$ cat src/rtl/vga_pkg.sv
// Shared VGA constants: default 640x480@60 raster timing, the 6-bit colour type
// and the named palette used by the timing generator and pattern_gen.
package vga_pkg;

  localparam int H_ACTIVE_DEF = 640;
  localparam int H_FP_DEF     = 16;
  localparam int H_SYNC_DEF   = 96;
  localparam int H_BP_DEF     = 48;

  localparam int V_ACTIVE_DEF = 480;
  localparam int V_FP_DEF     = 10;
  localparam int V_SYNC_DEF   = 2;
  localparam int V_BP_DEF     = 33;

  localparam logic SYNC_POL_DEF = 1'b0;

  // Counter width shared by col/row; totals must fit below 2**CNT_W.
  localparam int CNT_W = 10;

  // 2 bits per channel, {r,g,b}.
  typedef logic [5:0] rgb6_t;

  localparam rgb6_t C_BLACK   = 6'b00_00_00;
  localparam rgb6_t C_WHITE   = 6'b11_11_11;
  localparam rgb6_t C_RED     = 6'b11_00_00;
  localparam rgb6_t C_GREEN   = 6'b00_11_00;
  localparam rgb6_t C_BLUE    = 6'b00_00_11;
  localparam rgb6_t C_YELLOW  = 6'b11_11_00;
  localparam rgb6_t C_CYAN    = 6'b00_11_11;
  localparam rgb6_t C_MAGENTA = 6'b11_00_11;
  localparam rgb6_t C_GREY    = 6'b01_01_01;

  // Drive level of a sync line given whether it is asserted and its polarity.
  function automatic logic sync_level(input logic asserted, input logic pol);
    return asserted ? pol : ~pol;
  endfunction

endpackage

$ cat src/rtl/mod_counter.sv
// Enabled modulo counter. Resets to MODULUS-1 so the first enabled tick lands
// on 0; exposes the next-state value so the parent can register decodes of it.
module mod_counter #(
  parameter int WIDTH   = 10,
  parameter int MODULUS = 800
) (
  input  logic             clk,
  input  logic             rst_n,
  input  logic             en,
  output logic [WIDTH-1:0] cnt,
  output logic [WIDTH-1:0] cnt_next,
  output logic             wrap
);

  localparam logic [WIDTH-1:0] LAST = WIDTH'(MODULUS - 1);

  logic [WIDTH-1:0] cnt_q;
  logic [WIDTH-1:0] cnt_d;
  logic             wrap_d;

  always_comb begin
    cnt_d  = cnt_q;
    wrap_d = en && (cnt_q == LAST);
    if (en) begin
      cnt_d = wrap_d ? '0 : cnt_q + WIDTH'(1);
    end
  end

  always_ff @(posedge clk or negedge rst_n) begin
    if (!rst_n) begin
      cnt_q <= LAST;
    end else begin
      cnt_q <= cnt_d;
    end
  end

  assign cnt      = cnt_q;
  assign cnt_next = cnt_d;
  assign wrap     = wrap_d;

endmodule

$ cat src/rtl/vga_timing_gen.sv
// Raster timing generator: pixel/line counters advanced by pix_en, with
// registered col/row/valid, sync lines and one-clock line/frame start strobes.
module vga_timing_gen
  import vga_pkg::*;
#(
  parameter int   H_ACTIVE = H_ACTIVE_DEF,
  parameter int   H_FP     = H_FP_DEF,
  parameter int   H_SYNC   = H_SYNC_DEF,
  parameter int   H_BP     = H_BP_DEF,
  parameter int   V_ACTIVE = V_ACTIVE_DEF,
  parameter int   V_FP     = V_FP_DEF,
  parameter int   V_SYNC   = V_SYNC_DEF,
  parameter int   V_BP     = V_BP_DEF,
  parameter logic SYNC_POL = SYNC_POL_DEF
) (
  input  logic       clk,
  input  logic       rst_n,
  input  logic       pix_en,
  output logic [9:0] col,
  output logic [9:0] row,
  output logic       valid,
  output logic       hsync,
  output logic       vsync,
  output logic       line_start,
  output logic       frame_start
);

  localparam int H_TOTAL = H_ACTIVE + H_FP + H_SYNC + H_BP;
  localparam int V_TOTAL = V_ACTIVE + V_FP + V_SYNC + V_BP;

  generate
    if (H_TOTAL > 1024 || V_TOTAL > 1024) begin : g_total_check
      $error("vga_timing_gen: H_TOTAL/V_TOTAL must not exceed 1024");
    end
  endgenerate

  localparam logic [CNT_W-1:0] H_ACT_C  = CNT_W'(H_ACTIVE);
  localparam logic [CNT_W-1:0] HS_START = CNT_W'(H_ACTIVE + H_FP);
  localparam logic [CNT_W-1:0] HS_END   = CNT_W'(H_ACTIVE + H_FP + H_SYNC);
  localparam logic [CNT_W-1:0] V_ACT_C  = CNT_W'(V_ACTIVE);
  localparam logic [CNT_W-1:0] VS_START = CNT_W'(V_ACTIVE + V_FP);
  localparam logic [CNT_W-1:0] VS_END   = CNT_W'(V_ACTIVE + V_FP + V_SYNC);

  logic [CNT_W-1:0] hcnt, hcnt_d;
  logic [CNT_W-1:0] vcnt, vcnt_d;
  logic             h_wrap, v_wrap, v_en;

  logic valid_q, valid_d;
  logic hsync_q, hsync_d;
  logic vsync_q, vsync_d;
  logic line_start_q, line_start_d;
  logic frame_start_q, frame_start_d;

  mod_counter #(
    .WIDTH   (CNT_W),
    .MODULUS (H_TOTAL)
  ) u_hcnt (
    .clk      (clk),
    .rst_n    (rst_n),
    .en       (pix_en),
    .cnt      (hcnt),
    .cnt_next (hcnt_d),
    .wrap     (h_wrap)
  );

  assign v_en = h_wrap & pix_en;

  mod_counter #(
    .WIDTH   (CNT_W),
    .MODULUS (V_TOTAL)
  ) u_vcnt (
    .clk      (clk),
    .rst_n    (rst_n),
    .en       (v_en),
    .cnt      (vcnt),
    .cnt_next (vcnt_d),
    .wrap     (v_wrap)
  );

  // Decode from next-state counts so every output flop updates on the tick edge.
  always_comb begin
    valid_d       = (hcnt_d < H_ACT_C) && (vcnt_d < V_ACT_C);
    hsync_d       = sync_level((hcnt_d >= HS_START) && (hcnt_d < HS_END), SYNC_POL);
    vsync_d       = sync_level((vcnt_d >= VS_START) && (vcnt_d < VS_END), SYNC_POL);
    line_start_d  = h_wrap;
    frame_start_d = h_wrap & v_wrap;
  end

  always_ff @(posedge clk or negedge rst_n) begin
    if (!rst_n) begin
      valid_q       <= 1'b0;
      hsync_q       <= ~SYNC_POL;
      vsync_q       <= ~SYNC_POL;
      line_start_q  <= 1'b0;
      frame_start_q <= 1'b0;
    end else begin
      valid_q       <= valid_d;
      hsync_q       <= hsync_d;
      vsync_q       <= vsync_d;
      line_start_q  <= line_start_d;
      frame_start_q <= frame_start_d;
    end
  end

  assign col         = hcnt;
  assign row         = vcnt;
  assign valid       = valid_q;
  assign hsync       = hsync_q;
  assign vsync       = vsync_q;
  assign line_start  = line_start_q;
  assign frame_start = frame_start_q;

endmodule
$ cat config.mk
export PLATFORM = ihp-sg13g2
export DESIGN_NAME = vga_timing_gen
export DESIGN_NICKNAME = d
export VERILOG_FILES = /design/src/rtl/vga_pkg.sv /design/src/rtl/mod_counter.sv /design/src/rtl/vga_timing_gen.sv
export SDC_FILE = /design/constraint.sdc
export NUM_CORES = 1
export LEC_CHECK = 0
export BUFFER_PORTS_ARGS = -buffer_cell sg13g2_buf_2
export CAP_MARGIN = 20
export CELL_PAD_IN_SITES_DETAIL_PLACEMENT = 1
export CELL_PAD_IN_SITES_GLOBAL_PLACEMENT = 1
export CORE_UTILIZATION = 45
export CTS_CLUSTER_DIAMETER = 30
export CTS_CLUSTER_SIZE = 7
export DETAILED_ROUTE_END_ITERATION = 8
export PLACE_DENSITY = 0.8
export SLEW_MARGIN = 20
export SYNTH_ARGS = -nofsm -noshare
export SYNTH_HDL_FRONTEND = slang
export SYNTH_SLANG_ARGS = --single-unit
$ cat constraint.sdc
create_clock -name clk -period 2.2 [get_ports clk]
set_clock_uncertainty 0.2 [all_clocks]
set_input_delay 0.11 -clock clk [delete_from_list [all_inputs] [get_ports clk]]
set_output_delay 0.11 -clock clk [all_outputs]
set_load 0.02 [all_outputs]
==> impl_metrics.py, run 1 <==
metrics = {
    "timing": {
        "slew_headroom": 0.861,
        "drv_fanout": 0,
        "period_minus_slack_ns": 1.56,
        "rsz0062_at_grt": "false",
        "finalHoldViolCount": 0,
        "fmax_ghz": 0.639,
        "slew_violations": 0,
        "tns_ns": 0,
        "setup_viol": 0,
        "worst-slew-pin-transition_ns": 0.348,
        "period_share": 0.711,
    },
    "global_routing": {
        "grt.total_usage": 0.0588,
        "grt.overflow.total": 0,
        "grt_pass1_vias": 1149,
        "antenna_found_initial": 0,
        "grt_first_pass_wirelength_mm": 6.96,
        "grt_max_degree": 9,
    },
    "yosys": {
        "synthMuxAreaShare": 0.00798,
        "synthXorXnorAreaFrac": 0.0638,
        "ys.flop_type": "dfrbpq_1",
        "ys_ff_latch": 25,
        "syn_avg_cell_area_um2": 17.6,
        "synth_compound_area_frac": 0.0878,
        "yosysTopAreaCellShare": 0.539,
        "synth_largest_area_cell": "dfrbpq_1",
        "netlist_area_um2": 2270,
        "synth_comb_area_leader": "simple AND/OR/NAND/NOR gates",
        "synth-simple-area-share": 0.247,
        "synth_nets": 132,
        "synthCells": 129,
        "ys_warn_count": 1,
        "synth_seq_area_share": 0.539,
        "synthTopCellsByArea": "dfrbpq_1 54%, xnor2_1 5.7%, nand2_1 3.8%",
        "synth_cell_types": 29,
    },
    "floorplanning": {
        "die_w_um": 106,
        "pin_count": 28,
        "dieArea_um2": 11300,
        "rows": 18,
        "nWellTaps": 0,
        "start_util": 0.474,
        "die_h_um": 106,
        "core_area_um2": 4800,
    },
    "setup_path": {
        "cp_max_fo": 8,
        "required_ns": 2.09,
        "max_stage_delay_ns": 0.35,
        "crit_path_start_kind": "input port",
        "crit_family": "simple AND/OR/NAND/NOR gates",
        "cp-end-kind": "flop",
        "crit_type": "input port to flop",
        "critical_path_buf_inv_count": 2,
        "cp_cell_sequence": "dlygate4sd3_1 > buf_2 > nand2b_2 > nor4_1 > nand3_1 > xnor2_1 > and4_1",
        "worstPathArrival_ns": 1.45,
        "slowest_stage": "dlygate4sd3_1",
    },
    "cts": {
        "cts_sinks": 25,
        "ctsResizeCount": 0,
        "cts_tree": "done",
        "htreeDepth": 2,
        "insertion_delay_ns": 0.20,
        "cts_made_buffers": 5,
        "clockBufferDepth": 2,
        "clk_pin_slew_ns": 0.05,
        "cts_root_buf": "buf_4",
    },
    "drt": {
        "dr.pass1.iters": 4,
        "drc": 0,
        "routed_wl_mm": 4.22,
        "drt-initial-drc-count": 54,
        "num_vias": 1031,
        "antenna_left": 0,
        "wire_per_inst_um": 25.0,
        "via_per_inst": 6.10,
    },
    "cells_and_area": {
        "antenna_cells": 0,
        "fin_nets": 171,
        "area_delta_synth_final_pct": 16.0,
        "drive_above_1_share": 0.213,
        "utilization": 0.549,
    },
    "place": {
        "numPortBuffers": 27,
        "place.gp.congestion": 0.473,
        "post-dp-hpwl_mm": 3.31,
    },
    "hold_path": {
        "hold_path_class": "flop to flop",
    },
    "pwr": {
        "leakagePower_nw": 127,
        "power.density_nw_per_um2": 453,
        "max-vdd-ir-drop_v": 0.00299,
    },
    "outcome": {
        "status": "finished clean",
    },
    "run": {
        "maxCapViolCount": 0,
    },
}
power by group:
group          total, mW  switching (mW)  internal, mW
Clock              0.189           0.101        0.0881
Combinational      0.249           0.151        0.0982
Sequential         0.757          0.0535         0.703
registers in the layout, summed over array words and instances (netlist names):
signal       count
line_start       1
u_hcnt.cnt      10
valid            1
u_vcnt.cnt      10
hsync            1
vsync            1
frame_start      1
through the flow:
step	area, µm²	worst slack [ns]	power [mW]	std cells	hold slack [ns]
after detailed placement	2510	0.724	1.01	159	0.0763
after global placement	2510	0.775	1.01	159	0.0695
after global routing	2640	0.457	1.26	169	0.103
after CTS	2640	0.627	1.20	169	0.0914
final	2640	0.636	1.20	169	0.0877
after floorplan	2270	0.785	0.932	129	-0.0114
what timing repair did:
item | 4_1_cts | 5_1_grt
setup buffers | 0 | 0
hold buffers | 2 | 0
endpoints found under the hold margin | 8 | 0
cells in the final DEF, fill, tap and decap left out, types with 2 or more instances in the layout:
cell	synthesis	routed
a21oi_1	4	4
or2_1	2	2
a221oi_1	3	3
nor3_1	6	6
nor4_2	2	2
and4_1	3	3
buf_2	1	27
and2_1	4	4
inv_1	14	17
dfrbpq_1	25	25
nand2b_1	3	3
buf_1	0	6
nand4_1	3	3
xnor2_1	9	9
buf_4	1	5
o21ai_1	8	8
dlygate4sd3_1	0	2
nand2_1	12	12
nand3_1	9	9
nor2_1	4	4
nor4_1	4	4
a22oi_1	2	2
a21o_1	2	2
final timing paths:
kind,start,to,slack (ns),depth (start not counted)
min,u_hcnt.cnt[0],u_hcnt.cnt[0],0.09,1
min in group asynchronous,rst_n,u_vcnt.cnt[2],0.30,2
min reg2reg,u_hcnt.cnt[0],u_hcnt.cnt[0],0.09,1
max,pix_en,vsync,0.64,7
max in group asynchronous,rst_n,u_hcnt.cnt[0],1.05,4
max reg2reg,u_hcnt.cnt[0],vsync,0.72,5
synthesized netlist by cell type, types with 2 or more instances:
library cell  number
nand2_1           12
and2_1             4
or2_1              2
xnor2_1            9
a21o_1             2
nand2b_1           3
inv_1             14
a22oi_1            2
a21oi_1            4
nor3_1             6
a221oi_1           3
o21ai_1            8
dfrbpq_1          25
nor2_1             4
nand4_1            3
nor4_1             4
nor4_2             2
and4_1             3
nand3_1            9
final cells by class:
| type | instances | area (µm²) |
|---|---|---|
| Fill cell | 342 | 2160 |
| Sequential cell | 25 | 1220 |
| Multi-Input combinational cell | 87 | 925 |
| Timing Repair Buffer | 35 | 321 |
| Inverter | 14 | 76.2 |
| Clock buffer | 5 | 72.6 |
| Clock inverter | 3 | 16.3 |
metal layers:
layer | GRT usage | wire length, µm | up-vias
Metal3 | 0.0884 | 1870 | 8
Metal5 | 0 | 0 | -
Metal2 | 0.155 | 2310 | 474
Metal1 | - | - | 549
Metal4 | 0 | 50 | 0
cell families after synthesis:
| kind of cell | count (synthesis) |
|---|---|
| buffers and inverters | 17 |
| and+or+nand+nor | 57 |
| DFF | 25 |
| muxes | 1 |
| xor gates and xnor gates | 10 |
| AOI/OAI and AO/OA | 19 |
No activity file was read; power rests on OpenSTA's default activity.
==> run 2, diff against run 1 <==
--- a/config.mk
+++ b/config.mk
@@ -9,11 +9,11 @@
 export CAP_MARGIN = 20
 export CELL_PAD_IN_SITES_DETAIL_PLACEMENT = 1
 export CELL_PAD_IN_SITES_GLOBAL_PLACEMENT = 1
-export CORE_UTILIZATION = 45
+export CORE_UTILIZATION = 43
 export CTS_CLUSTER_DIAMETER = 30
 export CTS_CLUSTER_SIZE = 7
 export DETAILED_ROUTE_END_ITERATION = 8
-export PLACE_DENSITY = 0.8
+export PLACE_DENSITY = 0.77
 export SLEW_MARGIN = 20
 export SYNTH_ARGS = -nofsm -noshare
 export SYNTH_HDL_FRONTEND = slang
==> constraint.sdc (replaced) <==
create_clock -name clk -period 1.5 [get_ports clk]
set_clock_uncertainty 0.2 [all_clocks]
set_input_delay 0.075 -clock clk [delete_from_list [all_inputs] [get_ports clk]]
set_output_delay 0.075 -clock clk [all_outputs]
set_load 0.02 [all_outputs]
==> run 2 against run 1 <==
  * Cell count rose by 10%
  * Critical path depth fell by 1
  * Register-to-register slack got worse by 0.62 ns
  * Largest cell class unchanged
  * Count of clock-buffer cells in the layout did not move
  * Non-clock buffer count rose by 17
  * Setup slack got worse by 0.54 ns
  * Final area rose by 5.5%
  * Global-route usage rose by 0.25 points
==> impl_metrics.py, run 2 (synthesis gave the netlist of run 1 again) <==
metrics = {
    "global_routing": {
        "grt.total_usage": 0.0613,
        "grt_max_degree": 9,
        "antenna_found_initial": 0,
        "grt_first_pass_wirelength_mm": 7.69,
        "grt_pass1_vias": 1170,
        "grt.overflow.total": 0,
    },
    "cells_and_area": {
        "layout_commonest_cell": "buf_2",
        "fin_nets": 188,
        "postLayoutCellArea_um2": 2780,
        "drive_above_1_share": 0.231,
        "area_delta_synth_final_pct": 22.3,
        "seqCellArea_um2": 1230,
        "layout_common_cells": "31 x buf_2, 23 x dfrbpq_1, 19 x buf_1",
        "antenna_cells": 0,
        "fill_cells": 350,
        "multi_input_area_um2": 936,
    },
    "floorplanning": {
        "die_w_um": 108,
        "core_area_um2": 4900,
        "die_h_um": 108,
        "nWellTaps": 0,
        "dieArea_um2": 11600,
        "start_util": 0.464,
        "pin_count": 28,
        "rows": 18,
    },
    "drt": {
        "via_per_inst": 5.80,
        "routed_wl_mm": 4.82,
        "num_vias": 1078,
        "wl_metal4_um": 27,
        "dr.pass1.iters": 4,
        "drc": 0,
        "wl_metal2_mm": 2.82,
        "antenna_left": 0,
        "wl_metal3_mm": 1.98,
        "drt-initial-drc-count": 50,
        "wire_per_inst_um": 25.9,
    },
    "timing": {
        "finalHoldViolCount": 0,
        "slew_violations": 0,
        "period_minus_slack_ns": 1.40,
        "worst_slack_ns": 0.100,
        "fmax_ghz": 0.714,
        "worst-slew-pin-transition_ns": 0.226,
        "setup_viol": 0,
        "drv_fanout": 0,
        "period_share": 0.933,
        "slew_headroom": 0.910,
    },
    "place": {
        "place_area_um2": 2590,
        "place_ws_ns": 0.0541,
        "place.gp.congestion": 0.471,
        "numPortBuffers": 27,
        "post-dp-hpwl_mm": 3.72,
    },
    "setup_path": {
        "crit_family": "simple AND/OR/NAND/NOR gates",
        "critical_path_buf_inv_count": 1,
        "required_ns": 1.37,
        "worstPathArrival_ns": 1.27,
        "cp_cell_sequence": "or2_1 > nor4_2 > buf_2 > and4_1 > nand4_1 > xnor2_1",
        "cp-end-kind": "flop",
        "cp_max_fo": 6,
        "crit_type": "flop to flop",
        "slowest_stage": "dfrbpq_2",
        "max_stage_delay_ns": 0.23,
        "crit_path_start_kind": "flop",
    },
    "pwr": {
        "pwr-share-clk": 0.154,
        "sequentialPowerShare": 0.610,
        "switchingPower_mw": 0.480,
        "power.density_nw_per_um2": 651,
        "max-vdd-ir-drop_v": 0.00439,
        "swShare": 0.265,
        "p_comb_frac": 0.236,
        "leakagePower_nw": 123,
        "p_int_mw": 1.33,
    },
    "outcome": {
        "status": "finished clean",
    },
    "cts": {
        "cts_sinks": 25,
        "cts_made_buffers": 5,
        "htreeDepth": 2,
        "clk_pin_slew_ns": 0.05,
        "clockBufferDepth": 2,
        "cts_tree": "done",
        "insertion_delay_ns": 0.20,
        "cts_root_buf": "buf_4",
    },
    "hold_path": {
        "hold_path_class": "input port to flop",
    },
    "run": {
        "maxCapViolCount": 0,
    },
}
-- run 2: area by class of cell --
cell class                      count  area share
Clock buffer                        5      0.0261
Inverter                           14      0.0274
Multi-Input combinational cell     87       0.337
Sequential cell                    25       0.442
Clock inverter                      3     0.00587
Timing Repair Buffer               52       0.162
-- run 2: through the flow --
stage               instances  total power [mW]  setup TNS (ns)  hold slack (ns)  utilization
detailed placement        170              1.51               0           0.0601        0.530
floorplan                 129              1.37               0          -0.0464            -
CTS                       180              1.79               0           0.0226        0.554
finish                    186              1.81               0           0.0671        0.568
global route              186              1.91        -0.00793           0.0816        0.568
global placement          170              1.49               0           0.0448        0.530
-- run 2: power groups by stage --
stage | Sequential [mW] | Combinational, mW | Clock, mW
2_1_floorplan | 1.12 | 0.247 | 0
3_3_place_gp | 1.09 | 0.394 | 0
3_5_place_dp | 1.11 | 0.403 | 0
4_1_cts | 1.09 | 0.412 | 0.287
5_1_grt | 1.11 | 0.479 | 0.320
6_report | 1.10 | 0.427 | 0.280
-- run 2: final timing paths --
| check | start | to | slack (ns) | cells past startpoint |
|---|---|---|---|---|
| setup / recovery | u_hcnt.cnt[1] | u_vcnt.cnt[8] | 0.1 | 6 |
| hold / removal | pix_en | u_hcnt.cnt[9] | 0.07 | 6 |
| setup reg to reg | u_hcnt.cnt[1] | u_vcnt.cnt[8] | 0.1 | 6 |
| hold reg to reg | u_hcnt.cnt[0] | u_hcnt.cnt[0] | 0.11 | 1 |
| max in group asynchronous | rst_n | u_vcnt.cnt[8] | 0.52 | 3 |
| min in group asynchronous | rst_n | u_vcnt.cnt[4] | 0.28 | 2 |
-- run 2: layer usage --
layer | up-vias | global-route usage | share of wire
Metal3 | 8 | 0.0908 | 0.41
Metal4 | 0 | 0 | 0.0056
Metal1 | 585 | - | -
Metal2 | 485 | 0.163 | 0.58
Metal5 | - | 0 | 0
-- run 2: timing repair --
action	CTS	global route
endpoints found under the setup margin	0	6
gates resized for setup	0	5
hold endpoints to repair	5	0
hold buffers	2	0
setup buffers	0	6
-- run 2: worst reg2reg max path, stage delays in order (launching register included) --
cell,delay (ns)
dfrbpq_2,0.23
or2_1,0.15
nor4_2,0.15
buf_2,0.11
and4_1,0.20
nand4_1,0.12
xnor2_1,0.11
==> run 3, diff against run 2 <==
--- a/config.mk
+++ b/config.mk
@@ -9,11 +9,11 @@
 export CAP_MARGIN = 20
 export CELL_PAD_IN_SITES_DETAIL_PLACEMENT = 1
 export CELL_PAD_IN_SITES_GLOBAL_PLACEMENT = 1
-export CORE_UTILIZATION = 43
+export CORE_UTILIZATION = 39
 export CTS_CLUSTER_DIAMETER = 30
 export CTS_CLUSTER_SIZE = 7
 export DETAILED_ROUTE_END_ITERATION = 8
-export PLACE_DENSITY = 0.77
+export PLACE_DENSITY = 0.73
 export SLEW_MARGIN = 20
 export SYNTH_ARGS = -nofsm -noshare
 export SYNTH_HDL_FRONTEND = slang
==> constraint.sdc (replaced) <==
create_clock -name clk -period 1.21 [get_ports clk]
set_clock_uncertainty 0.2 [all_clocks]
set_input_delay 0.0605 -clock clk [delete_from_list [all_inputs] [get_ports clk]]
set_output_delay 0.0605 -clock clk [all_outputs]
set_load 0.02 [all_outputs]
==> run 3 against run 2 <==
  * The flow now finishes with violations (negative hold slack, negative setup slack)
  * Sequential share of layout area is 6.2 points lower
  * Non-clock buffer count is 47 higher
  * Flip-flop and latch count is the same
  * Final area grew 16%
  * Count of clock-buffer cells in the layout did not move
  * Die area rose by 6.9%
  * Setup slack got worse by 0.28 ns
  * First-iteration DRC count up 52%
  * Wire length grew 27%
  * Critical endpoint is now vsync
  * Largest power group unchanged
==> impl_metrics.py, run 3 (synthesis gave the netlist of run 1 again) <==
metrics = {
    "outcome": {
        "status": "complete, but fails checks",
        "failed_checks": "negative hold slack, negative setup slack",
    },
    "timing": {
        "slew_headroom": 0.895,
        "period_minus_slack_ns": 1.39,
        "worst-slew-pin-transition_ns": 0.262,
        "worst_slack_ns": -0.183,
        "fmax_ghz": 0.718,
        "rsz0062_at_grt": "true",
        "drv_fanout": 0,
        "slew_violations": 0,
        "finalHoldViolCount": 1,
        "setup_viol": 21,
        "hold-worst-slack_ns": -0.00604,
        "period_share": 1.15,
    },
    "global_routing": {
        "grt_first_pass_wirelength_mm": 9.24,
        "antenna_found_initial": 0,
        "grt.overflow.total": 0,
        "grt_pass1_vias": 1390,
        "grt.total_usage": 0.0672,
        "grt_max_degree": 9,
    },
    "setup_path": {
        "crit_path_start_kind": "flop",
        "cp_max_fo": 2,
        "critical_path_buf_inv_count": 1,
        "cp_cell_sequence": "nor4_2 > buf_1 > and2_2 > nand3_1 > xnor2_1 > and4_1",
        "crit_type": "flop to flop",
        "worstPathArrival_ns": 1.27,
        "crit_family": "simple AND/OR/NAND/NOR gates",
        "max_stage_delay_ns": 0.20,
        "cp-end-kind": "flop",
        "slowest_stage": "dfrbpq_2",
        "required_ns": 1.08,
    },
    "pwr": {
        "leakagePower_nw": 130,
        "p_int_mw": 1.76,
        "p_comb_frac": 0.309,
        "sequentialPowerShare": 0.547,
        "pwr-share-clk": 0.144,
        "swShare": 0.276,
        "max-vdd-ir-drop_v": 0.00564,
        "finalPower_mw": 2.43,
        "switchingPower_mw": 0.671,
        "power.density_nw_per_um2": 750,
    },
    "cts": {
        "insertion_delay_ns": 0.20,
        "cts_sinks": 25,
        "cts_tree": "done",
        "cts_root_buf": "buf_4",
        "clk_pin_slew_ns": 0.05,
        "htreeDepth": 2,
        "clockBufferDepth": 2,
        "cts_made_buffers": 5,
    },
    "place": {
        "place.gp.congestion": 0.455,
        "post-dp-hpwl_mm": 4.37,
        "dpl.cell_count": 210,
        "numPortBuffers": 27,
    },
    "drt": {
        "num_vias": 1337,
        "top_layer_used": "Metal4",
        "antenna_left": 0,
        "via_per_inst": 5.74,
        "drc": 0,
        "wl_metal4_um": 170,
        "wire_per_inst_um": 26.3,
        "dr.pass1.iters": 4,
        "wl_metal2_mm": 3.61,
        "drt-initial-drc-count": 76,
        "wl_metal3_mm": 2.35,
        "routed_wl_mm": 6.13,
    },
    "floorplanning": {
        "pin_count": 28,
        "rows": 19,
        "die_h_um": 111,
        "core_area_um2": 5450,
        "die_w_um": 111,
        "start_util": 0.417,
        "nWellTaps": 0,
        "dieArea_um2": 12400,
    },
    "cells_and_area": {
        "layout_common_cells": "55 x buf_1, 40 x buf_2, 23 x dfrbpq_1",
        "antenna_cells": 0,
        "layout_commonest_cell": "buf_1",
        "final_cells": 233,
        "fin_nets": 235,
        "area_delta_synth_final_pct": 42.5,
        "drive_above_1_share": 0.296,
        "utilization": 0.595,
    },
    "run": {
        "maxCapViolCount": 0,
    },
    "hold_path": {
        "hold_path_class": "input port to flop",
    },
}
==> run 3: cell count changes in the layout (fill, tap and decap cells not counted), moves of 2 or more <==
cell     before  now
buf_2        31   40
buf_8         0    2
and2_1        4    1
nor3_2        0    4
buf_1        19   55
nor3_1        6    2
and2_2        0    3
a21oi_1       4    1
a21oi_2       0    3
nand2_2       0    4
nand2_1      12    8
==> run 3: power by group through the flow <==
stage	clock network (mW)	logic [mW]	registers [mW]
2_1_floorplan	0	0.325	1.40
3_3_place_gp	0	0.634	1.33
3_5_place_dp	0	0.663	1.35
4_1_cts	0.355	0.710	1.33
5_1_grt	0.391	0.830	1.34
6_report	0.349	0.751	1.33
==> run 3: routing by layer <==
| layer | track usage | vias to the layer above |
|---|---|---|
| Metal3 | 0.0880 | 21 |
| Metal5 | 0 | - |
| Metal1 | - | 680 |
| Metal2 | 0.193 | 636 |
| Metal4 | 0.00156 | 0 |
==> run 3: final cells by class <==
class,instances,area [µm²]
timing repair buffer,99,842
fill,385,2210
sequential,25,1230
clock inverter,3,16.3
multi-input combinational,87,1000
clock buffer,5,72.6
inverter,14,76.2
==> run 3: worst register-to-register path: stages (launching register included) <==
cell and delay (ns):
dfrbpq_2 0.20, nor4_2 0.19, buf_1 0.13, and2_2 0.13, nand3_1 0.10, xnor2_1 0.15, and4_1 0.16
==> run 3: timing repair <==
action                     CTS  global route
resized for setup           15            14
setup buffers               10             7
hold endpoints to repair     6             0
gates cloned                 0             0
hold buffers                 2             0
setup endpoints to repair   17            21
pin swaps                   14            12
==> run 3: worst paths after layout <==
kind / start / slack, ns / cells after the start / to
max reg2reg: u_hcnt.cnt[5] / -0.18 / 6 / vsync
max: u_hcnt.cnt[5] / -0.18 / 6 / vsync
min: pix_en / -0.006 / 4 / u_hcnt.cnt[2]
min reg2reg: u_hcnt.cnt[0] / 0.15 / 2 / u_hcnt.cnt[0]
max in group asynchronous: rst_n / 0.19 / 3 / frame_start
min in group asynchronous: rst_n / 0.29 / 2 / u_vcnt.cnt[5]
==> run 3: metrics by stage <==
step	TNS [ns]	setup WS (ns)	instance area (µm²)
4_1_cts	-1.23	-0.122	3160
3_5_place_dp	-0.884	-0.131	2910
2_1_floorplan	-0.565	-0.132	2300
5_1_grt	-3.50	-0.232	3240
6_report	-2.08	-0.183	3240
3_3_place_gp	-0.347	-0.0804	2910
